The PDK used here is ASAP7 with modified .lib files: the timing, capacitance and power values were changed, while the .lef, .gds and wire RC files are unchanged. All results below are for the modified .lib, and differ from what the original PDK gives.

--- config.mk ---
export PLATFORM = asap7
export DESIGN_NAME = bram_port_arbiter
export DESIGN_NICKNAME = d
export VERILOG_FILES = /design/src/rtl/bram_port_arbiter.sv
export SDC_FILE = /design/constraint.sdc
export NUM_CORES = 1
export LEC_CHECK = 0
export BUFFER_PORTS_ARGS = -buffer_cell BUFx2_ASAP7_75t_R
export CAP_MARGIN = 40
export CORE_UTILIZATION = 48
export CORNER = WC
export DETAILED_ROUTE_END_ITERATION = 10
export GPL_TIMING_DRIVEN = 0
export PLACE_DENSITY = 0.85
export SLEW_MARGIN = 20
export SYNTH_ARGS = -nofsm -noshare
export SYNTH_HDL_FRONTEND = slang
export SYNTH_SLANG_ARGS = --single-unit
export WC_NLDM_LIB_FILES = /design/modified/asap7sc7p5t_AO_RVT_SS_nldm_211120.lib /design/modified/asap7sc7p5t_INVBUF_RVT_SS_nldm_220122.lib /design/modified/asap7sc7p5t_OA_RVT_SS_nldm_211120.lib /design/modified/asap7sc7p5t_SIMPLE_RVT_SS_nldm_211120.lib /design/modified/asap7sc7p5t_SEQ_RVT_SS_nldm_220123.lib
--- constraint.sdc ---
# times in ps, capacitances in fF
create_clock -name clka -period 475 [get_ports clka]
set_input_delay 95 -clock clka [delete_from_list [all_inputs] [get_ports clka]]
set_output_delay 95 -clock clka [all_outputs]
set_load 0.5 [all_outputs]
--- src/rtl/bram_port_arbiter.sv ---
// bram_port_arbiter: round-robin sharing of one simple-dual-port BRAM between clients A and B.
// Optional macro BRAM_PORT_ARBITER_FWD_EN: a read accepted on the same edge as a write to the
// same address returns the new write data instead of the RAM's old data.
module bram_port_arbiter #(
  parameter int ADDR_WIDTH   = 10,
  parameter int DATA_WIDTH   = 18,
  parameter int READ_LATENCY = 2
) (
  input  logic                  clka,
  input  logic                  rst_n,
  input  logic                  a_wr_req,
  input  logic [ADDR_WIDTH-1:0] a_wr_addr,
  input  logic [DATA_WIDTH-1:0] a_wr_data,
  output logic                  a_wr_gnt,
  input  logic                  b_wr_req,
  input  logic [ADDR_WIDTH-1:0] b_wr_addr,
  input  logic [DATA_WIDTH-1:0] b_wr_data,
  output logic                  b_wr_gnt,
  input  logic                  a_rd_req,
  input  logic [ADDR_WIDTH-1:0] a_rd_addr,
  output logic                  a_rd_gnt,
  input  logic                  b_rd_req,
  input  logic [ADDR_WIDTH-1:0] b_rd_addr,
  output logic                  b_rd_gnt,
  output logic                  a_rvalid,
  output logic [DATA_WIDTH-1:0] a_rdata,
  output logic                  b_rvalid,
  output logic [DATA_WIDTH-1:0] b_rdata,
  output logic [ADDR_WIDTH-1:0] data_addra,
  output logic [DATA_WIDTH-1:0] data_dina,
  output logic                  data_wea,
  output logic [ADDR_WIDTH-1:0] data_addrb,
  output logic                  data_enb,
  output logic                  regceb,
  output logic                  rstb,
  input  logic [DATA_WIDTH-1:0] data_doutb
);
  localparam int L = READ_LATENCY;
  logic                  wr_last_b_q, wr_last_b_d, rd_last_b_q, rd_last_b_d;
  logic                  wr_acc, rd_acc;
  logic [ADDR_WIDTH-1:0] wr_addr, rd_addr;
  logic [DATA_WIDTH-1:0] wr_data, rd_src;
  logic                  wea_q, wea_d, enb_q, enb_d, rstb_q;
  logic [ADDR_WIDTH-1:0] addra_q, addra_d, addrb_q, addrb_d;
  logic [DATA_WIDTH-1:0] dina_q, dina_d;
  logic [L:0]            tvld_q, tvld_d, tid_q, tid_d;

  // A wins a contention unless it was the last one granted on that port
  assign a_wr_gnt = a_wr_req & (~b_wr_req | wr_last_b_q);
  assign b_wr_gnt = b_wr_req & ~a_wr_gnt;
  assign a_rd_gnt = a_rd_req & (~b_rd_req | rd_last_b_q);
  assign b_rd_gnt = b_rd_req & ~a_rd_gnt;
  assign wr_acc   = a_wr_gnt | b_wr_gnt;
  assign rd_acc   = a_rd_gnt | b_rd_gnt;
  assign wr_addr  = a_wr_gnt ? a_wr_addr : b_wr_addr;
  assign wr_data  = a_wr_gnt ? a_wr_data : b_wr_data;
  assign rd_addr  = a_rd_gnt ? a_rd_addr : b_rd_addr;

  // Next state: pointers track the last winner, command regs capture accepts, tags shift
  always_comb begin
    wr_last_b_d = wr_acc ? b_wr_gnt : wr_last_b_q;
    rd_last_b_d = rd_acc ? b_rd_gnt : rd_last_b_q;
    wea_d       = wr_acc;
    addra_d     = wr_acc ? wr_addr : addra_q;
    dina_d      = wr_acc ? wr_data : dina_q;
    enb_d       = rd_acc;
    addrb_d     = rd_acc ? rd_addr : addrb_q;
    tvld_d      = {tvld_q[L-1:0], rd_acc};
    tid_d       = {tid_q[L-1:0], b_rd_gnt};
  end

  // State registers; rstb stays high until the first edge after reset release
  always_ff @(posedge clka or negedge rst_n) begin
    if (!rst_n) begin
      wr_last_b_q <= 1'b1;
      rd_last_b_q <= 1'b1;
      rstb_q      <= 1'b1;
      wea_q       <= 1'b0;
      enb_q       <= 1'b0;
      addra_q     <= '0;
      dina_q      <= '0;
      addrb_q     <= '0;
      tvld_q      <= '0;
      tid_q       <= '0;
    end else begin
      wr_last_b_q <= wr_last_b_d;
      rd_last_b_q <= rd_last_b_d;
      rstb_q      <= 1'b0;
      wea_q       <= wea_d;
      enb_q       <= enb_d;
      addra_q     <= addra_d;
      dina_q      <= dina_d;
      addrb_q     <= addrb_d;
      tvld_q      <= tvld_d;
      tid_q       <= tid_d;
    end
  end

`ifdef BRAM_PORT_ARBITER_FWD_EN
  logic [L:0]                 tfwd_q, tfwd_d;
  logic [L:0][DATA_WIDTH-1:0] tdat_q, tdat_d;

  // Each tag also carries whether a same-edge write hit its address, and that write's data
  always_comb begin
    tfwd_d = {tfwd_q[L-1:0], wr_acc & rd_acc & (wr_addr == rd_addr)};
    tdat_d = {tdat_q[L-1:0], wr_data};
  end

  // Forwarding tag registers
  always_ff @(posedge clka or negedge rst_n) begin
    if (!rst_n) begin
      tfwd_q <= '0;
      tdat_q <= '0;
    end else begin
      tfwd_q <= tfwd_d;
      tdat_q <= tdat_d;
    end
  end

  assign rd_src = tfwd_q[L] ? tdat_q[L] : data_doutb;
`else
  assign rd_src = data_doutb;
`endif

  assign data_wea   = wea_q;
  assign data_addra = addra_q;
  assign data_dina  = dina_q;
  assign data_enb   = enb_q;
  assign data_addrb = addrb_q;
  assign regceb     = 1'b1;
  assign rstb       = rstb_q;
  assign a_rvalid   = tvld_q[L] & ~tid_q[L];
  assign b_rvalid   = tvld_q[L] & tid_q[L];
  assign a_rdata    = a_rvalid ? rd_src : '0;
  assign b_rdata    = b_rvalid ? rd_src : '0;
endmodule

--- asap7_excerpts/config.mk ---
# From asap7/config.mk (excerpt)
# A value set with ?= is a default, which the design's own settings replace.
export DONT_USE_CELLS          = *x1p*_ASAP7* *xp*_ASAP7*
export DONT_USE_CELLS          += SDF* ICG*
export PLACE_DENSITY ?= 0.60
export MIN_ROUTING_LAYER       ?= M2
export MIN_CLK_ROUTING_LAYER   ?= M4
export MAX_ROUTING_LAYER       ?= M7
--- asap7_excerpts/tech.lef ---
# From asap7/lef/asap7_tech_1x_201209.lef (excerpt)
LAYER M2
  TYPE ROUTING ;
  DIRECTION HORIZONTAL ;
  WIDTH 0.018 ;
  PITCH 0.045 0.036 ;
END M2
LAYER M3
  TYPE ROUTING ;
  DIRECTION VERTICAL ;
  PITCH 0.036 ;
  WIDTH 0.018 ;
END M3
LAYER M4
  TYPE ROUTING ;
  DIRECTION HORIZONTAL ;
  PITCH 0.048 ;
  WIDTH 0.024 ;
END M4
LAYER M5
  TYPE ROUTING ;
  DIRECTION VERTICAL ;
  PITCH 0.048 ;
  WIDTH 0.024 ;
END M5
LAYER M6
  TYPE ROUTING ;
  DIRECTION HORIZONTAL ;
  PITCH 0.064 ;
  WIDTH 0.032 ;
END M6
LAYER M7
  TYPE ROUTING ;
  DIRECTION VERTICAL ;
  PITCH 0.064 ;
  WIDTH 0.032 ;
  TYPE ROUTING ;
  DIRECTION VERTICAL ;
END M7
# From asap7/lef/asap7sc7p5t_28_R_1x_220121a.lef (excerpt)
SITE asap7sc7p5t
  CLASS CORE ;
  SIZE 0.054 BY 0.270 ;
END asap7sc7p5t
--- asap7_excerpts/setRC.tcl ---
# From asap7/setRC.tcl (excerpt)
# kohm/um and fF/um, for estimates until the routed wires are extracted.
set_layer_rc -layer M2 -resistance 4.62311E-02 -capacitance 1.84542E-01
set_layer_rc -layer M3 -resistance 3.63251E-02 -capacitance 1.53955E-01
set_layer_rc -layer M4 -resistance 2.03083E-02 -capacitance 1.89434E-01
set_layer_rc -layer M5 -resistance 1.93005E-02 -capacitance 1.71593E-01
set_layer_rc -layer M6 -resistance 1.18619E-02 -capacitance 1.76146E-01
set_layer_rc -layer M7 -resistance 1.25311E-02 -capacitance 1.47030E-01
set_wire_rc -signal -resistance 3.23151E-02 -capacitance 1.73323E-01
set_wire_rc -clock -resistance 5.13971E-02 -capacitance 1.44549E-01
--- asap7_excerpts/modified/cells.lib ---
/* Modified .lib (not the original ASAP7 values) */
/* Excerpt of the modified library that the flow read. Cells: for some kinds of gate, the type with
   the most instances after synthesis (run 1). Some cells of the worst setup path after layout (run
   1) are included. Some of that path's arcs have their delay table, with only the index points near
   the path's slews and loads. The other tables are samples, cut to their first index points. All
   files have the units and conditions of the first. Everything else is left out. */
/* /design/modified/asap7sc7p5t_AO_RVT_SS_nldm_211120.lib (modified) */
library (asap7sc7p5t_AO_RVT_SS_nldm_211120) {
  delay_model : table_lookup;
  capacitive_load_unit (1,ff);
  leakage_power_unit : "1pW";
  time_unit : "1ps";
  voltage_unit : "1V";
  nom_voltage : 0.63;
  lu_table_template (delay_template_7x7_x1) {
    variable_1 : input_net_transition;
    variable_2 : total_output_net_capacitance;
  }
  power_lut_template (power_template_7x7_x1) {
    variable_1 : input_transition_time;
    variable_2 : total_output_net_capacitance;
  }
  cell (AO221x1_ASAP7_75t_R) {
    area : 0.1458;
    leakage_power () {
      value : 1490.54;
    }
    pin (Y) {
      direction : output;
      function : "(A1 * A2) + (B1 * B2) + (C)";
      timing () {
        related_pin : "A1";
        timing_sense : positive_unate;
        timing_type : combinational;
        cell_rise (delay_template_7x7_x1) {
          index_1 ("5, 10");
          index_2 ("0.72, 1.44, 2.88");
          values ( \
            "73.5421, 85.0763, 105.166", \
            "76.418, 87.9777, 108.085" \
          );
        }
      }
      internal_power () {
        related_pin : "C";
        when : "(!A1 * !A2 * !B1 * !B2)";
        rise_power (power_template_7x7_x1) {
          index_1 ("5, 10, 20");
          index_2 ("0.72, 1.44, 2.88");
          values ( \
            "0.0474327, 0.0490693, 0.0505362", \
            "0.0466794, 0.0483568, 0.0498788", \
            "0.0449378, 0.0463466, 0.0478296" \
          );
        }
      }
    }
    pin (A1) {
      direction : input;
      capacitance : 0.349724;
      rise_capacitance : 0.347455;
      fall_capacitance : 0.349724;
    }
    pin (A2) {
      direction : input;
      capacitance : 0.323734;
      rise_capacitance : 0.323007;
      fall_capacitance : 0.323734;
    }
    pin (B1) {
      direction : input;
      capacitance : 0.386925;
      rise_capacitance : 0.386836;
      fall_capacitance : 0.386925;
    }
    pin (B2) {
      direction : input;
      capacitance : 0.360849;
      rise_capacitance : 0.360849;
      fall_capacitance : 0.357576;
    }
    pin (C) {
      direction : input;
      capacitance : 0.358316;
      rise_capacitance : 0.354964;
      fall_capacitance : 0.358316;
    }
  }
}
/* /design/modified/asap7sc7p5t_INVBUF_RVT_SS_nldm_220122.lib (modified) */
library (asap7sc7p5t_INVBUF_RVT_SS_nldm_211120) {
  lu_table_template (delay_template_7x7_x1) {
    variable_1 : input_net_transition;
    variable_2 : total_output_net_capacitance;
  }
  cell (BUFx3_ASAP7_75t_R) {
    area : 0.08748;
    leakage_power () {
      value : 2149.93;
    }
    pin (Y) {
      direction : output;
      function : "A";
      timing () {
        related_pin : "A";
        timing_sense : positive_unate;
        timing_type : combinational;
        cell_rise (delay_template_7x7_x1) {
          index_1 ("20, 40");
          index_2 ("1.44, 2.88");
          values ( \
            "47.229, 53.7262", \
            "58.8966, 65.4685" \
          );
        }
      }
    }
    pin (A) {
      direction : input;
      capacitance : 0.528936;
      rise_capacitance : 0.52889;
      fall_capacitance : 0.528936;
    }
  }
  cell (BUFx6f_ASAP7_75t_R) {
    area : 0.1458;
    pin (Y) {
      direction : output;
      function : "A";
      timing () {
        related_pin : "A";
        timing_sense : positive_unate;
        timing_type : combinational;
        cell_rise (delay_template_7x7_x1) {
          index_1 ("40, 80");
          index_2 ("2.88, 5.76");
          values ( \
            "56.862, 63.3562", \
            "73.016, 79.8486" \
          );
        }
      }
    }
    pin (A) {
      direction : input;
      capacitance : 1.00732;
      rise_capacitance : 1.00732;
      fall_capacitance : 1.00622;
    }
  }
  cell (INVx1_ASAP7_75t_R) {
    area : 0.04374;
    leakage_power () {
      value : 565.726;
    }
    pin (Y) {
      direction : output;
      function : "!A";
    }
    pin (A) {
      direction : input;
      capacitance : 0.480376;
      rise_capacitance : 0.480376;
      fall_capacitance : 0.479833;
    }
  }
  cell (INVx4_ASAP7_75t_R) {
    area : 0.08748;
    pin (Y) {
      direction : output;
      function : "!A";
      timing () {
        related_pin : "A";
        timing_sense : negative_unate;
        timing_type : combinational;
        cell_rise (delay_template_7x7_x1) {
          index_1 ("40, 80, 160");
          index_2 ("5.76, 11.52, 23.04");
          values ( \
            "31.0096, 43.2197, 65.2371", \
            "41.597, 58.5857, 83.4379", \
            "55.0154, 78.7816, 113.656" \
          );
        }
      }
    }
    pin (A) {
      direction : input;
      capacitance : 1.80188;
      rise_capacitance : 1.80188;
      fall_capacitance : 1.80029;
    }
  }
}
/* /design/modified/asap7sc7p5t_OA_RVT_SS_nldm_211120.lib (modified) */
library (asap7sc7p5t_OA_RVT_SS_nldm_211120) {
  lu_table_template (delay_template_7x7_x1) {
    variable_1 : input_net_transition;
    variable_2 : total_output_net_capacitance;
  }
  cell (OA21x2_ASAP7_75t_R) {
    area : 0.10206;
    leakage_power () {
      value : 2146.28;
    }
    pin (Y) {
      direction : output;
      function : "(A1 * B) + (A2 * B)";
      timing () {
        related_pin : "A1";
        timing_sense : positive_unate;
        timing_type : combinational;
        cell_rise (delay_template_7x7_x1) {
          index_1 ("5, 10");
          index_2 ("1.44, 2.88");
          values ( \
            "32.6131, 38.8795", \
            "34.2667, 40.5417" \
          );
        }
      }
    }
    pin (A1) {
      direction : input;
      capacitance : 0.389884;
      rise_capacitance : 0.386332;
      fall_capacitance : 0.389884;
    }
    pin (A2) {
      direction : input;
      capacitance : 0.412622;
      rise_capacitance : 0.412622;
      fall_capacitance : 0.41203;
    }
    pin (B) {
      direction : input;
      capacitance : 0.404022;
      rise_capacitance : 0.404022;
      fall_capacitance : 0.399416;
    }
  }
}
/* /design/modified/asap7sc7p5t_SIMPLE_RVT_SS_nldm_211120.lib (modified) */
library (asap7sc7p5t_SIMPLE_RVT_SS_nldm_211120) {
  lu_table_template (delay_template_7x7_x1) {
    variable_1 : input_net_transition;
    variable_2 : total_output_net_capacitance;
  }
  power_lut_template (power_template_7x7_x1) {
    variable_1 : input_transition_time;
    variable_2 : total_output_net_capacitance;
  }
  cell (AND2x2_ASAP7_75t_R) {
    area : 0.08748;
    leakage_power () {
      value : 1761.6;
    }
    pin (Y) {
      direction : output;
      function : "(A * B)";
      internal_power () {
        related_pin : "B";
        rise_power (power_template_7x7_x1) {
          index_1 ("5, 10, 20");
          index_2 ("1.44, 2.88, 5.76");
          values ( \
            "0.0805318, 0.0840408, 0.0871572", \
            "0.079547, 0.0828234, 0.086025", \
            "0.0774874, 0.080522, 0.0835449" \
          );
        }
      }
    }
    pin (A) {
      direction : input;
      capacitance : 0.425121;
      rise_capacitance : 0.425121;
      fall_capacitance : 0.415296;
    }
    pin (B) {
      direction : input;
      capacitance : 0.465869;
      rise_capacitance : 0.465394;
      fall_capacitance : 0.465869;
    }
  }
  cell (AND3x1_ASAP7_75t_R) {
    area : 0.08748;
    pin (Y) {
      direction : output;
      function : "(A * B * C)";
      timing () {
        related_pin : "A";
        timing_sense : positive_unate;
        timing_type : combinational;
        cell_rise (delay_template_7x7_x1) {
          index_1 ("10, 20, 40, 80");
          index_2 ("0.72, 1.44");
          values ( \
            "46.3467, 54.4233", \
            "50.211, 58.3113", \
            "58.2982, 66.373", \
            "70.7307, 79.0264" \
          );
        }
      }
    }
    pin (A) {
      direction : input;
      capacitance : 0.521235;
      rise_capacitance : 0.519694;
      fall_capacitance : 0.521235;
    }
    pin (B) {
      direction : input;
      capacitance : 0.485576;
      rise_capacitance : 0.485576;
      fall_capacitance : 0.476885;
    }
    pin (C) {
      direction : input;
      capacitance : 0.484826;
      rise_capacitance : 0.484826;
      fall_capacitance : 0.474455;
    }
  }
  cell (NAND2x1_ASAP7_75t_R) {
    area : 0.08748;
    leakage_power () {
      value : 693.532;
    }
    pin (Y) {
      direction : output;
      function : "(!A) + (!B)";
      timing () {
        related_pin : "A";
        timing_sense : negative_unate;
        timing_type : combinational;
        cell_rise (delay_template_7x7_x1) {
          index_1 ("5, 10, 20");
          index_2 ("0.72, 1.44, 2.88");
          values ( \
            "18.7193, 24.6549, 36.2761", \
            "20.7755, 26.7621, 38.4314", \
            "25.1995, 31.1498, 42.8196" \
          );
        }
      }
    }
    pin (A) {
      direction : input;
      capacitance : 0.952646;
      rise_capacitance : 0.952646;
      fall_capacitance : 0.919193;
    }
    pin (B) {
      direction : input;
      capacitance : 0.952177;
      rise_capacitance : 0.952083;
      fall_capacitance : 0.952177;
    }
  }
  cell (NOR2x1_ASAP7_75t_R) {
    area : 0.08748;
    leakage_power () {
      value : 1352.53;
    }
    pin (Y) {
      direction : output;
      function : "(!A * !B)";
      timing () {
        related_pin : "A";
        timing_sense : negative_unate;
        timing_type : combinational;
        cell_rise (delay_template_7x7_x1) {
          index_1 ("5, 10, 20");
          index_2 ("0.72, 1.44, 2.88");
          values ( \
            "27.6105, 36.8177, 55.0311", \
            "30.8421, 40.1176, 58.4058", \
            "36.4364, 45.7812, 64.1807" \
          );
        }
      }
    }
    pin (A) {
      direction : input;
      capacitance : 0.770968;
      rise_capacitance : 0.748735;
      fall_capacitance : 0.770968;
    }
    pin (B) {
      direction : input;
      capacitance : 0.783636;
      rise_capacitance : 0.783636;
      fall_capacitance : 0.782223;
    }
  }
  cell (OR2x2_ASAP7_75t_R) {
    area : 0.08748;
    leakage_power () {
      value : 1912.36;
    }
    pin (Y) {
      direction : output;
      function : "(A) + (B)";
      timing () {
        related_pin : "A";
        timing_sense : positive_unate;
        timing_type : combinational;
        cell_rise (delay_template_7x7_x1) {
          index_1 ("5, 10");
          index_2 ("1.44, 2.88");
          values ( \
            "53.0094, 63.792", \
            "56.836, 67.6084" \
          );
        }
      }
    }
    pin (A) {
      direction : input;
      capacitance : 0.335854;
      rise_capacitance : 0.329897;
      fall_capacitance : 0.335854;
    }
    pin (B) {
      direction : input;
      capacitance : 0.345643;
      rise_capacitance : 0.345643;
      fall_capacitance : 0.344929;
    }
  }
  cell (TIEHIx1_ASAP7_75t_R) {
    area : 0.04374;
    leakage_power () {
      value : 1.01567;
    }
    pin (H) {
      direction : output;
      function : "1";
    }
  }
}
/* /design/modified/asap7sc7p5t_SEQ_RVT_SS_nldm_220123.lib (modified) */
library (asap7sc7p5t_SEQ_RVT_SS_nldm_220123) {
  lu_table_template (delay_template_7x7) {
    variable_1 : input_net_transition;
    variable_2 : total_output_net_capacitance;
  }
  power_lut_template (passive_power_template_7x1) {
    variable_1 : input_transition_time;
  }
  cell (DFFASRHQNx1_ASAP7_75t_R) {
    area : 0.37908;
    leakage_power () {
      value : 2682.94;
    }
    pin (QN) {
      direction : output;
      function : "IQN";
      timing () {
        related_pin : "CLK";
        timing_sense : non_unate;
        timing_type : rising_edge;
        cell_fall (delay_template_7x7) {
          index_1 ("40, 80, 160");
          index_2 ("1.44, 2.88, 5.76");
          values ( \
            "106.219, 121.001, 142.353", \
            "117.713, 132.496, 153.87", \
            "134.005, 148.782, 170.16" \
          );
        }
      }
    }
    pin (CLK) {
      direction : input;
      capacitance : 0.295108;
      rise_capacitance : 0.295108;
      fall_capacitance : 0.294709;
      internal_power () {
        when : "(!D * !RESETN * !SETN * !QN)";
        rise_power (passive_power_template_7x1) {
          index_1 ("5, 10");
          values ( \
            "0.184673, 0.183306" \
          );
        }
      }
    }
    pin (D) {
      direction : input;
      capacitance : 0.358911;
      rise_capacitance : 0.358911;
      fall_capacitance : 0.354751;
    }
    pin (RESETN) {
      direction : input;
      capacitance : 0.478737;
      rise_capacitance : 0.478737;
      fall_capacitance : 0.476725;
    }
    pin (SETN) {
      direction : input;
      capacitance : 0.697959;
      rise_capacitance : 0.697959;
      fall_capacitance : 0.697612;
    }
    ff (IQN,IQNN) {
      clear : "!SETN";
      clocked_on : "CLK";
      next_state : "!D";
      preset : "!RESETN";
    }
  }
}
Results with the modified .lib:
---- Word level (Yosys, flattened, before mapping) ----
Index checks and enable logic that the tools add are counted.
Widths: inputs -> output; s select.
storage, ports and cells
  logic and storage cells ................. 30
  flip-flop bits (word level) ............. 49
cells by class
  multiplexer cells ....................... 5
  bitwise operators ....................... 15
operator list
  operator     number
  $mux 18      3
  $mux 10      2
  $and 1x1->1  6
  $not 1->1    5
  $or 1x1->1   4

---- Logic depth before layout (Yosys ltp) ----
Gate-level depths: netlist (run 1).
  depth in word-level cells ............... 6
  mapped depth ............................ 6

---- Worst setup path before layout (run 1) ----
OpenSTA, ideal clock, no wires.
  kind .................................... input-to-reg
  from .................................... in a_rd_req
  to ...................................... reg addrb_q[0], in the netlist data_addrb[0]
  arrival ................................. 412.0 ps
  buffers on the path ..................... 2
  setup slack ............................. 49.4 ps
  setup time .............................. 13.6 ps
  stages .................................. 5
  required time ........................... 461.4 ps
  cell sequence ........................... BUFx3 AND2x2 AO21x1 AO221x1 BUFx2
between the ends
  longest elaborated chain between the ends .. 4
  elaborated cells between the ends (all ways) .. 5
  those cells by class .................... 1 x mux; 4 x bitwise
ends and longest elaborated chain
  element               RTL line  source
  from (decl)           19        input logic a_rd_req,
  $and 1x1->1 (*)       51        assign a_rd_gnt = a_rd_req & (~b_rd_req | rd_last_b_q);
  $not 1->1             52        assign b_rd_gnt = b_rd_req & ~a_rd_gnt;
  $and 1x1->1           52
  $or 1x1->1            54        assign rd_acc = a_rd_gnt | b_rd_gnt;
  to (signal assigned)  93        addrb_q <= addrb_d;
  to (decl)             44        logic [ADDR_WIDTH-1:0] addra_q, addra_d, addrb_q, addrb_d;
Every way passes the cells marked *; elsewhere a longest branch is shown, timed or not.
A chain may end at the register's enable or synchronous reset.

---- Final worst setup path (run 1) ----
  from .................................... reg tvld_q[2]
  to ...................................... out a_rdata[16]
between the ends
  longest elaborated chain between the ends .. 2
ends and longest elaborated chain
  element                 RTL line  source
  from (decl)             46        logic [L:0] tvld_q, tvld_d, tid_q, tid_d;
  from (signal assigned)  94        tvld_q <= tvld_d;
  $and 1x1->1             132       assign a_rvalid = tvld_q[L] & ~tid_q[L];
  $mux 18                 134       assign a_rdata = a_rvalid ? rd_src : '0;
  to (decl)               26        output logic [DATA_WIDTH-1:0] a_rdata,
Every way passes these cells.

---- Use of the excerpt's cells after synthesis (run 1) ----
instances and area
  cell type                     number  area (um2)
  AND2x2                        77      6.736
  DFFASRHQNx1                   48      18.196
  AO221x1                       38      5.540
  AND3x1                        36      3.149
  BUFx3                         31      2.712
  INVx1                         31      1.356
  OA21x2                        6       0.612
  INVx4                         3       0.262
  BUFx6f                        2       0.292
  NAND2x1                       2       0.175
  OR2x2                         2       0.175
  NOR2x1                        1       0.087
  TIEHIx1                       1       0.044
  types not in the excerpt (6)  95      8.865
  total                         373     48.201

---- Cell delays on the worst setup path of the routed design (run 1) ----
Extracted parasitics: loads include the wires, and delays are computed at the effective capacitance, not at the whole load.
launch
  kind .................................... reg-to-output
  launch clock arrival .................... 139.7 ps
arc by arc
  cell type    arc        edges         wire delay to the input (ps)  input transition (ps)  load capacitance (fF)  arc delay (ps)
  DFFASRHQNx1  CLK to QN  rise to fall  0.0                           83.6                   2.46                   128.9
  INVx4        A to Y     fall to rise  0.2                           58.6                   8.95                   43.6
  BUFx6f       A to Y     rise to rise  0.5                           56.9                   3.73                   65.6
  AND3x1       A to Y     rise to rise  0.2                           29.0                   1.03                   57.3
  BUFx3        A to Y     rise to rise  0.1                           33.7                   1.13                   53.8
at the end point
  arrival ................................. 490.1 ps
  required time ........................... 380.0 ps
  setup slack ............................. -110.1 ps

Results with the modified .lib:
==> impl_metrics.env, run 1 <==
export IMPL_ys_warn_count=1
export IMPL_root_buffer="BUFx2"
export IMPL_drt_m2_wl_um=431
export IMPL_die_width_um=12.0
export IMPL_hold_viol=0
export IMPL_dp_cells=677
export IMPL_ioPinCount=184
export IMPL_io_buffers=182
export IMPL_hold_path_class="primary input to async pin"
export IMPL_crit_family="buffers and inverters"
export IMPL_drt_pass1_iterations=4
export IMPL_reg2reg_slack_ps=5
export IMPL_r2r_end="data_dina[2]"
export IMPL_dr_wl_m4_um=163
export IMPL_cts_sinks=48
export IMPL_grt_pass1_vias=4127
export IMPL_grt_ovfl_total=0
export IMPL_endpoint_kind="primary output"
export IMPL_period_share_pct=123
export IMPL_yosysTopAreaCell="DFFASRHQNx1"
export IMPL_placed_area_um2=66.2
export IMPL_final_cell_mix="166 x BUFx2, 79 x BUFx3, 77 x AND2x2"
export IMPL_drt_iter0_drc=80
export IMPL_p_comb_share_pct=43.6
export IMPL_die_h_um=12.0
export IMPL_cp_cell_sequence="INVx4, BUFx6f, AND3x1, BUFx3"
export IMPL_synth_area_top_cells="DFFASRHQNx1 38%, AND2x2 14%, AO221x1 11%, AO21x1 6.9%, AND3x1 6.5%"
export IMPL_p_per_area_nw_per_um2=2960
export IMPL_crit_slowest_cell="DFFASRHQNx1"
export IMPL_routedWlPerCell_um=1.85
export IMPL_worst_path_stages=4
export IMPL_setup_viol=42
export IMPL_drt_total_wl_um=1290
export IMPL_rr_startpoint="wr_last_b_q"
export IMPL_worstPathArrival_ps=490
export IMPL_pwr_share_seq_pct=41.7
export IMPL_grt_max_degree=25
export IMPL_crit_fanout=8
export IMPL_switchingPower_uw=70.4
export IMPL_min_period_ps=585
export IMPL_die_area_um2=144
export IMPL_wl_m3_um=609
export IMPL_cts_made_buffers=5
export IMPL_critPathKind="flip-flop to primary output"
export IMPL_netlist_area_leader_share_pct=37.7
export IMPL_htree_levels=2
export IMPL_clk_pin_slew_ps=87
export IMPL_num_rows=36
export IMPL_final_antenna_net_count=0
export IMPL_dr_total_vias=4353
export IMPL_synth_distinct_cells=19
export IMPL_worst_slew_pin_slew_ps=92.2
export IMPL_final_cell_area_um2=70.1
export IMPL_required_ps=380
export IMPL_outcome="finished with violations"
export IMPL_num_antenna_cells=0
export IMPL_crit_start="tvld_q[2]"
export IMPL_relSlewSlack_pct=71.2
export IMPL_p_leak_nw=638
export IMPL_synth_avg_cell_area_um2=0.129
export IMPL_syn_to_final_growth_pct=45.5
export IMPL_yosysSeqAreaShare_pct=37.7
export IMPL_intPower_uw=137
export IMPL_grt_pass1_wl_um=2010
export IMPL_layout_drive_gt1_share_pct=61.7
export IMPL_clk_latency_ps=141
export IMPL_netlist_instances=373
export IMPL_layout_commonest_cell="BUFx2"
export IMPL_swShare_pct=33.9
export IMPL_route_detailed_drc=0
export IMPL_initial_core_util_pct=49.6
export IMPL_layout_setup_ws_ps=-110
export IMPL_synth_area_um2=48.2
export IMPL_violations="setup timing"
export IMPL_vdd_drop_max_v=0.00134
export IMPL_core_um2=97.1
export IMPL_max_cap_violations=0
export IMPL_ys_ff_latch=48
export IMPL_clock_power_share_pct=14.7
export IMPL_drv_slew=0
export IMPL_power_uw=208
export IMPL_grt_usage_pct=10.5
export IMPL_place_hpwl_um=1010
export IMPL_rsz0062_at_grt="true"
export IMPL_clock_skew_ps=11.5
export IMPL_final_util_pct=72.2
export IMPL_ff2ff_path_depth=6
export IMPL_cts_buffer_depth=2
export IMPL_start_kind="flip-flop"
export IMPL_cp_endpoint="a_rdata[16]"
export IMPL_fmax_ghz=1.71
export IMPL_stdcell_count=699
export IMPL_slowest_delay_ps=129
export IMPL_whs_ps=43.1
export IMPL_fin_nets=726
export IMPL_path_buf_inv=3
export IMPL_gp_congestion=0.541
export IMPL_routed_via_density=6.23
export IMPL_cts_tree="built"
==> Yosys cell counts (all sizes together) <==
| master | number |
|---|---|
| BUF | 71 |
| OA21 | 6 |
| AO221 | 38 |
| AND3 | 36 |
| DFFASRHQN | 48 |
| AND2 | 77 |
| INV | 52 |
| OR2 | 2 |
| TIEHI | 1 |
| NOR2 | 1 |
| NAND2 | 2 |
| AO21 | 38 |
| TIELO | 1 |
==> logic make-up after synthesis <==
logic type      share of synthesized area, %
simple gates                            21.4
other cells                            0.181
compound gates                          19.7
flops                                   37.7
buf+inv                                 21.0
==> stage by stage <==
| step | setup WS [ps] | TNS, ps |
|---|---|---|
| 5_1_grt | -136 | -4960 |
| 3_5_place_dp | -68.5 | -2856 |
| 2_1_floorplan | 49.4 | 0 |
| 6_report | -110 | -3908 |
| 3_3_place_gp | -67.4 | -2430 |
| 4_1_cts | -109 | -3911 |
==> worst min path at each step <==
stage	startpoint	slack, ps	depth (start not counted)	to
global route	b_wr_req	33	3	wr_last_b_q
global placement	tid_q[1]	71	1	tid_q[2]
detailed placement	tvld_q[1]	72	1	tvld_q[2]
finish	rst_n	43	3	data_dina[5]
floorplan	rst_n	50	0	rd_last_b_q
CTS	rst_n	40	3	data_dina[6]
==> layer usage <==
metal | GRT usage, % | vias up | part of all wire (%)
M1 | - | 1643 | -
M2 | 22.0 | 2252 | 33
M3 | 21.2 | 363 | 47
M4 | 3.94 | 95 | 13
M5 | 4.52 | 0 | 6.7
M6 | 0 | 0 | 0
M7 | 0 | - | 0
==> layout make-up <==
cell class	instances	area [um^2]
Sequential cell	48	18.2
Timing Repair Buffer	202	16.5
Tie cell	50	2.19
Clock inverter	1	0.0729
Tap cell	72	2.10
Fill cell	502	27.0
Clock buffer	7	0.525
Multi-Input combinational cell	200	19.8
Buffer	67	7.13
Inverter	52	3.57
==> power groups by stage <==
stage | clock network (mW) | registers (mW) | logic [mW]
after floorplan | 0 | 0.0880 | 0.0521
after global placement | 0 | 0.0883 | 0.0803
after detailed placement | 0 | 0.0884 | 0.0827
after CTS | 0.0316 | 0.0866 | 0.0887
after global routing | 0.0343 | 0.0873 | 0.0968
final | 0.0305 | 0.0866 | 0.0907
==> flip-flops by register name (all words and copies together), names as in the netlist <==
name / flops
data_addra: 10
data_addrb: 10
data_dina: 18
data_wea: 1
rd_last_b_q: 1
rstb: 1
tid_q: 3
tvld_q: 3
wr_last_b_q: 1
==> what timing repair did <==
item / CTS / global route
resized for setup: 74 / 21
hold buffers: 2 / 0
cloned: 3 / 1
setup buffers: 10 / 2
hold endpoints to repair: 2 / 0
endpoints found under the setup margin: 42 / 59
pin swaps: 3 / 8
==> worst min-delay path, stage by stage <==
cell and delay [ps]:
BUFx2 32, BUFx4 62, BUFx12f 59
No activity file was read; power rests on OpenSTA's default activity.
==> run 2, diff against run 1 <==
--- a/config.mk
+++ b/config.mk
@@ -5,8 +5,10 @@
 export SDC_FILE = /design/constraint.sdc
 export NUM_CORES = 1
 export LEC_CHECK = 0
+export ABC_CLOCK_PERIOD_IN_PS = 475
 export BUFFER_PORTS_ARGS = -buffer_cell BUFx2_ASAP7_75t_R
 export CAP_MARGIN = 40
+export CORE_ASPECT_RATIO = 1.1
 export CORE_UTILIZATION = 48
 export CORNER = WC
 export DETAILED_ROUTE_END_ITERATION = 10
Results with the modified .lib:
==> run 2 against run 1 <==
Worst setup slack worse by 5.7 ps. Critical path type unchanged. Final cell count shrank 3.0%. Final area is 1.9% lower. Wire length up 0.62%. The flow still finishes with violations (setup timing).
==> impl_metrics.env, run 2 (synthesized netlist as in run 1, its figures left out) <==
export IMPL_hold_path_class="primary input to flip-flop"
export IMPL_hold_viol=0
export IMPL_p_leak_nw=622
export IMPL_pwr_share_seq_pct=42.3
export IMPL_crit_slowest_cell="DFFASRHQNx1"
export IMPL_endpoint_kind="primary output"
export IMPL_min_period_ps=591
export IMPL_ioPinCount=184
export IMPL_cp_cell_sequence="INVx4, BUFx6f, AND3x1, BUFx3"
export IMPL_clk_pin_slew_ps=92
export IMPL_worstPathArrival_ps=496
export IMPL_p_comb_share_pct=42.6
export IMPL_place_ws_ps=-69.3
export IMPL_routedWlPerCell_um=1.91
export IMPL_drv_slew=0
export IMPL_swShare_pct=34.1
export IMPL_htree_levels=2
export IMPL_crit_fanout=5
export IMPL_fin_nets=701
export IMPL_intPower_uw=135
export IMPL_setup_viol=45
export IMPL_required_ps=380
export IMPL_vdd_drop_max_v=0.00130
export IMPL_die_h_um=12.5
export IMPL_cts_sinks=48
export IMPL_clock_skew_ps=12.5
export IMPL_critPathKind="flip-flop to primary output"
export IMPL_num_antenna_cells=0
export IMPL_violations="setup timing"
export IMPL_relSlewSlack_pct=71.3
export IMPL_whs_ps=22.7
export IMPL_p_per_area_nw_per_um2=2980
export IMPL_period_share_pct=124
export IMPL_crit_family="buffers and inverters"
export IMPL_grt_pass1_wl_um=2000
export IMPL_fmax_ghz=1.69
export IMPL_path_buf_inv=3
export IMPL_rsz0062_at_grt="true"
export IMPL_drt_total_wl_um=1300
export IMPL_initial_core_util_pct=49.4
export IMPL_place_hpwl_um=1010
export IMPL_grt_pass1_vias=4205
export IMPL_drt_iter0_drc=97
export IMPL_switchingPower_uw=70.1
export IMPL_die_width_um=11.6
export IMPL_setup_tns_final_ps=-4156
export IMPL_route_detailed_drc=0
export IMPL_cts_buffer_depth=2
export IMPL_layout_commonest_cell="BUFx2"
export IMPL_largest_reg_flops=18
export IMPL_routed_via_density=6.20
export IMPL_grt_usage_pct=10.8
export IMPL_slowest_delay_ps=137
export IMPL_clock_power_share_pct=15.1
export IMPL_io_buffers=182
export IMPL_drt_pass1_iterations=4
export IMPL_grt_max_degree=24
export IMPL_cts_made_buffers=5
export IMPL_cts_tree="built"
export IMPL_layout_drive_gt1_share_pct=60.1
export IMPL_layout_setup_ws_ps=-116
export IMPL_final_antenna_net_count=0
export IMPL_syn_to_final_growth_pct=42.7
export IMPL_final_cell_mix="168 x BUFx2, 76 x AND2x2, 49 x BUFx3, 49 x TIEHIx1, 48 x DFFASRHQNx1"
export IMPL_clk_latency_ps=145
export IMPL_outcome="finished with violations"
export IMPL_grt_ovfl_total=0
export IMPL_max_cap_violations=0
export IMPL_worst_slew_pin_slew_ps=92.0
export IMPL_num_rows=38
export IMPL_die_area_um2=145
export IMPL_core_um2=97.5
export IMPL_root_buffer="BUFx2"
export IMPL_start_kind="flip-flop"
export IMPL_gp_congestion=0.544
export IMPL_dr_total_vias=4205
run 2: changes by cell type in the layout (fill, tap and decap cells not counted), sizes merged:
cell	before	now
BUF	276	251
run 2: layer usage:
metal	track usage, %	routed length (um)
M3	22.4	614
M6	0	0
M2	22.1	421
M4	3.76	172
M5	4.34	89
M7	0	0
run 2: cell type report:
class	count	area, um^2
repair buffers	203	17.0
plain buffers	40	5.00
fillers	553	28.8
multi-input cells	200	19.9
clock buffers	8	0.598
flip-flops and latches	48	18.2
tie cells	50	2.19
inverters	52	3.60
well taps	76	2.22
repair inverters	1	0.0583
run 2: final timing paths:
path	startpoint	to	slack [ps]	cells after the start
worst max-delay path	tvld_q[2]	a_rdata[12]	-116	4
worst min-delay path	b_wr_addr[3]	data_addra[3]	23	2
worst max register to register	wr_last_b_q	data_dina[0]	-8	7
worst min register to register	tid_q[0]	tid_q[1]	63	1
max in group asynchronous	rst_n	rstb	298	4
min in group asynchronous	rst_n	data_dina[6]	41	3
run 2: power groups by stage:
| stage | combinational, mW | clock [mW] | sequential, mW |
|---|---|---|---|
| 6_report | 0.0875 | 0.0310 | 0.0867 |
| 5_1_grt | 0.0938 | 0.0346 | 0.0875 |
| 4_1_cts | 0.0918 | 0.0315 | 0.0868 |
| 3_5_place_dp | 0.0826 | 0 | 0.0884 |
| 3_3_place_gp | 0.0803 | 0 | 0.0883 |
| 2_1_floorplan | 0.0521 | 0 | 0.0880 |
run 2: repair_timing:
item                                    CTS  global route
setup buffers                            11             3
endpoints found under the setup margin   42            71
hold endpoints to repair                  4             0
hold buffers                              2             0
pin swaps                                 4             5
resized for setup                        91            24
gates cloned                              5             2
run 2: through the flow:
step	cell area [um^2]	std cells	power [mW]	utilization (%)
after floorplan	50.3	421	0.140	-
after detailed placement	66.3	681	0.171	68.0
after global placement	65.8	679	0.169	67.5
final	68.8	678	0.205	70.5
after CTS	70.3	703	0.210	72.1
after global routing	68.8	678	0.216	70.5
==> run 3, diff against run 2 <==
--- a/config.mk
+++ b/config.mk
@@ -14,6 +14,7 @@
 export DETAILED_ROUTE_END_ITERATION = 10
 export GPL_TIMING_DRIVEN = 0
 export PLACE_DENSITY = 0.85
+export SKIP_CTS_REPAIR_TIMING = 1
 export SLEW_MARGIN = 20
 export SYNTH_ARGS = -nofsm -noshare
 export SYNTH_HDL_FRONTEND = slang
Results with the modified .lib:
==> run 3 against run 2 <==
The run still ends with setup timing unresolved. Utilization increased by 0.93 points. Combinational power increased by 1%. Critical path depth unchanged. Highest routed layer unchanged. Clock skew increased by 1.0 ps.
==> impl_metrics.env, run 3 (synthesized netlist as in run 1, its figures left out) <==
export IMPL_dp_cells=681
export IMPL_root_buffer="BUFx2"
export IMPL_syn_to_final_growth_pct=44.5
export IMPL_fmax_ghz=1.69
export IMPL_cts_buffer_depth=2
export IMPL_pwr_share_seq_pct=42.0
export IMPL_place_hpwl_um=1010
export IMPL_min_period_ps=592
export IMPL_cts_sinks=48
export IMPL_routed_via_density=6.13
export IMPL_worstPathArrival_ps=497
export IMPL_layout_setup_ws_ps=-117
export IMPL_routedWlPerCell_um=1.81
export IMPL_grt_max_degree=24
export IMPL_dr_wl_m4_um=172
export IMPL_final_antenna_net_count=0
export IMPL_stdcell_count=704
export IMPL_layout_commonest_cell="BUFx2"
export IMPL_max_cap_violations=0
export IMPL_core_um2=97.5
export IMPL_final_cell_area_um2=69.7
export IMPL_relSlewSlack_pct=72.0
export IMPL_violations="setup timing"
export IMPL_power_uw=207
export IMPL_cts_made_buffers=5
export IMPL_grt_ovfl_total=0
export IMPL_critPathKind="flip-flop to primary output"
export IMPL_die_area_um2=145
export IMPL_vdd_drop_max_v=0.00130
export IMPL_gp_congestion=0.544
export IMPL_largest_reg_flops=18
export IMPL_swShare_pct=33.9
export IMPL_io_buffers=182
export IMPL_crit_fanout=6
export IMPL_setup_tns_final_ps=-4073
export IMPL_grt_pass1_wl_um=1880
export IMPL_start_kind="flip-flop"
export IMPL_wl_m3_um=589
export IMPL_clock_skew_ps=13.6
export IMPL_hold_path_class="primary input to flip-flop"
export IMPL_switchingPower_uw=70.1
export IMPL_dr_max_layer_used="M5"
export IMPL_num_rows=38
export IMPL_clk_pin_slew_ps=85
export IMPL_p_comb_share_pct=43.0
export IMPL_clock_power_share_pct=15.0
export IMPL_worst_slew_pin_slew_ps=89.8
export IMPL_drt_total_wl_um=1270
export IMPL_dr_total_vias=4319
export IMPL_period_share_pct=125
export IMPL_ioPinCount=184
export IMPL_drt_m2_wl_um=423
export IMPL_required_ps=380
export IMPL_cts_tree="built"
export IMPL_endpoint_kind="primary output"
export IMPL_fin_nets=727
export IMPL_place_ws_ps=-69.3
export IMPL_intPower_uw=136
export IMPL_drv_slew=0
export IMPL_route_detailed_drc=0
export IMPL_drt_iter0_drc=106
export IMPL_setup_viol=41
export IMPL_p_leak_nw=624
export IMPL_die_h_um=12.5
export IMPL_drt_pass1_iterations=4
export IMPL_clk_latency_ps=146
export IMPL_outcome="finished with violations"
export IMPL_die_width_um=11.6
export IMPL_p_per_area_nw_per_um2=2970
export IMPL_grt_usage_pct=10.1
export IMPL_layout_drive_gt1_share_pct=61.8
export IMPL_hold_viol=0
export IMPL_rsz0062_at_grt="true"
export IMPL_final_cell_mix="169 x BUFx2, 83 x BUFx3, 77 x AND2x2"
export IMPL_initial_core_util_pct=49.4
export IMPL_grt_pass1_vias=4052
export IMPL_num_antenna_cells=0
export IMPL_placed_area_um2=66.3
export IMPL_htree_levels=2
==> run 3: layout make-up <==
cell class / count / area [um^2]
Buffer: 63 / 6.31
Clock buffer: 8 / 0.598
Fill cell: 567 / 27.8
Inverter: 52 / 3.57
Multi-Input combinational cell: 201 / 19.9
Sequential cell: 48 / 18.2
Tap cell: 76 / 2.22
Tie cell: 50 / 2.19
Timing Repair Buffer: 205 / 16.6
Timing Repair inverter: 1 / 0.0583
==> run 3: metrics by stage <==
stage / hold WS (ps) / utilization [%]
after floorplan: 50.4 / -
after global placement: 70.3 / 67.5
after detailed placement: 71.8 / 68.0
after CTS: -59.0 / 68.6
after global routing: 20.8 / 71.4
final: 32.7 / 71.4
==> run 3: worst paths after layout <==
path                       slack (ps)  depth (start not counted)            end          start
setup / recovery                 -117                          4    a_rdata[12]      tvld_q[2]
hold / removal                     33                          2  data_dina[12]  b_wr_data[12]
setup reg to reg                    9                          6  data_dina[13]    wr_last_b_q
hold reg to reg                    66                          1       tid_q[1]       tid_q[0]
max in group asynchronous         295                          4           rstb          rst_n
min in group asynchronous          44                          3   data_dina[8]          rst_n
==> run 3: power groups by stage <==
stage               Sequential [mW]  Clock [mW]  Combinational (mW)
global placement             0.0883           0              0.0803
global route                 0.0877      0.0346              0.0950
floorplan                    0.0880           0              0.0521
CTS                          0.0865      0.0315              0.0831
detailed placement           0.0884           0              0.0826
finish                       0.0869      0.0310              0.0888
==> run 3: per-layer routing <==
metal  vias to the layer above  global-route usage (%)
M1                        1647                       -
M2                        2251                    21.6
M3                         343                    20.1
M4                          78                    3.54
M5                           0                    4.34
M6                           0                       0
M7                           -                       0
==> run 3: critical path: stages (launching register included) <==
cell         delay (ps)
DFFASRHQNx1         138
INVx4                42
BUFx6f               64
AND3x1               57
BUFx3                52
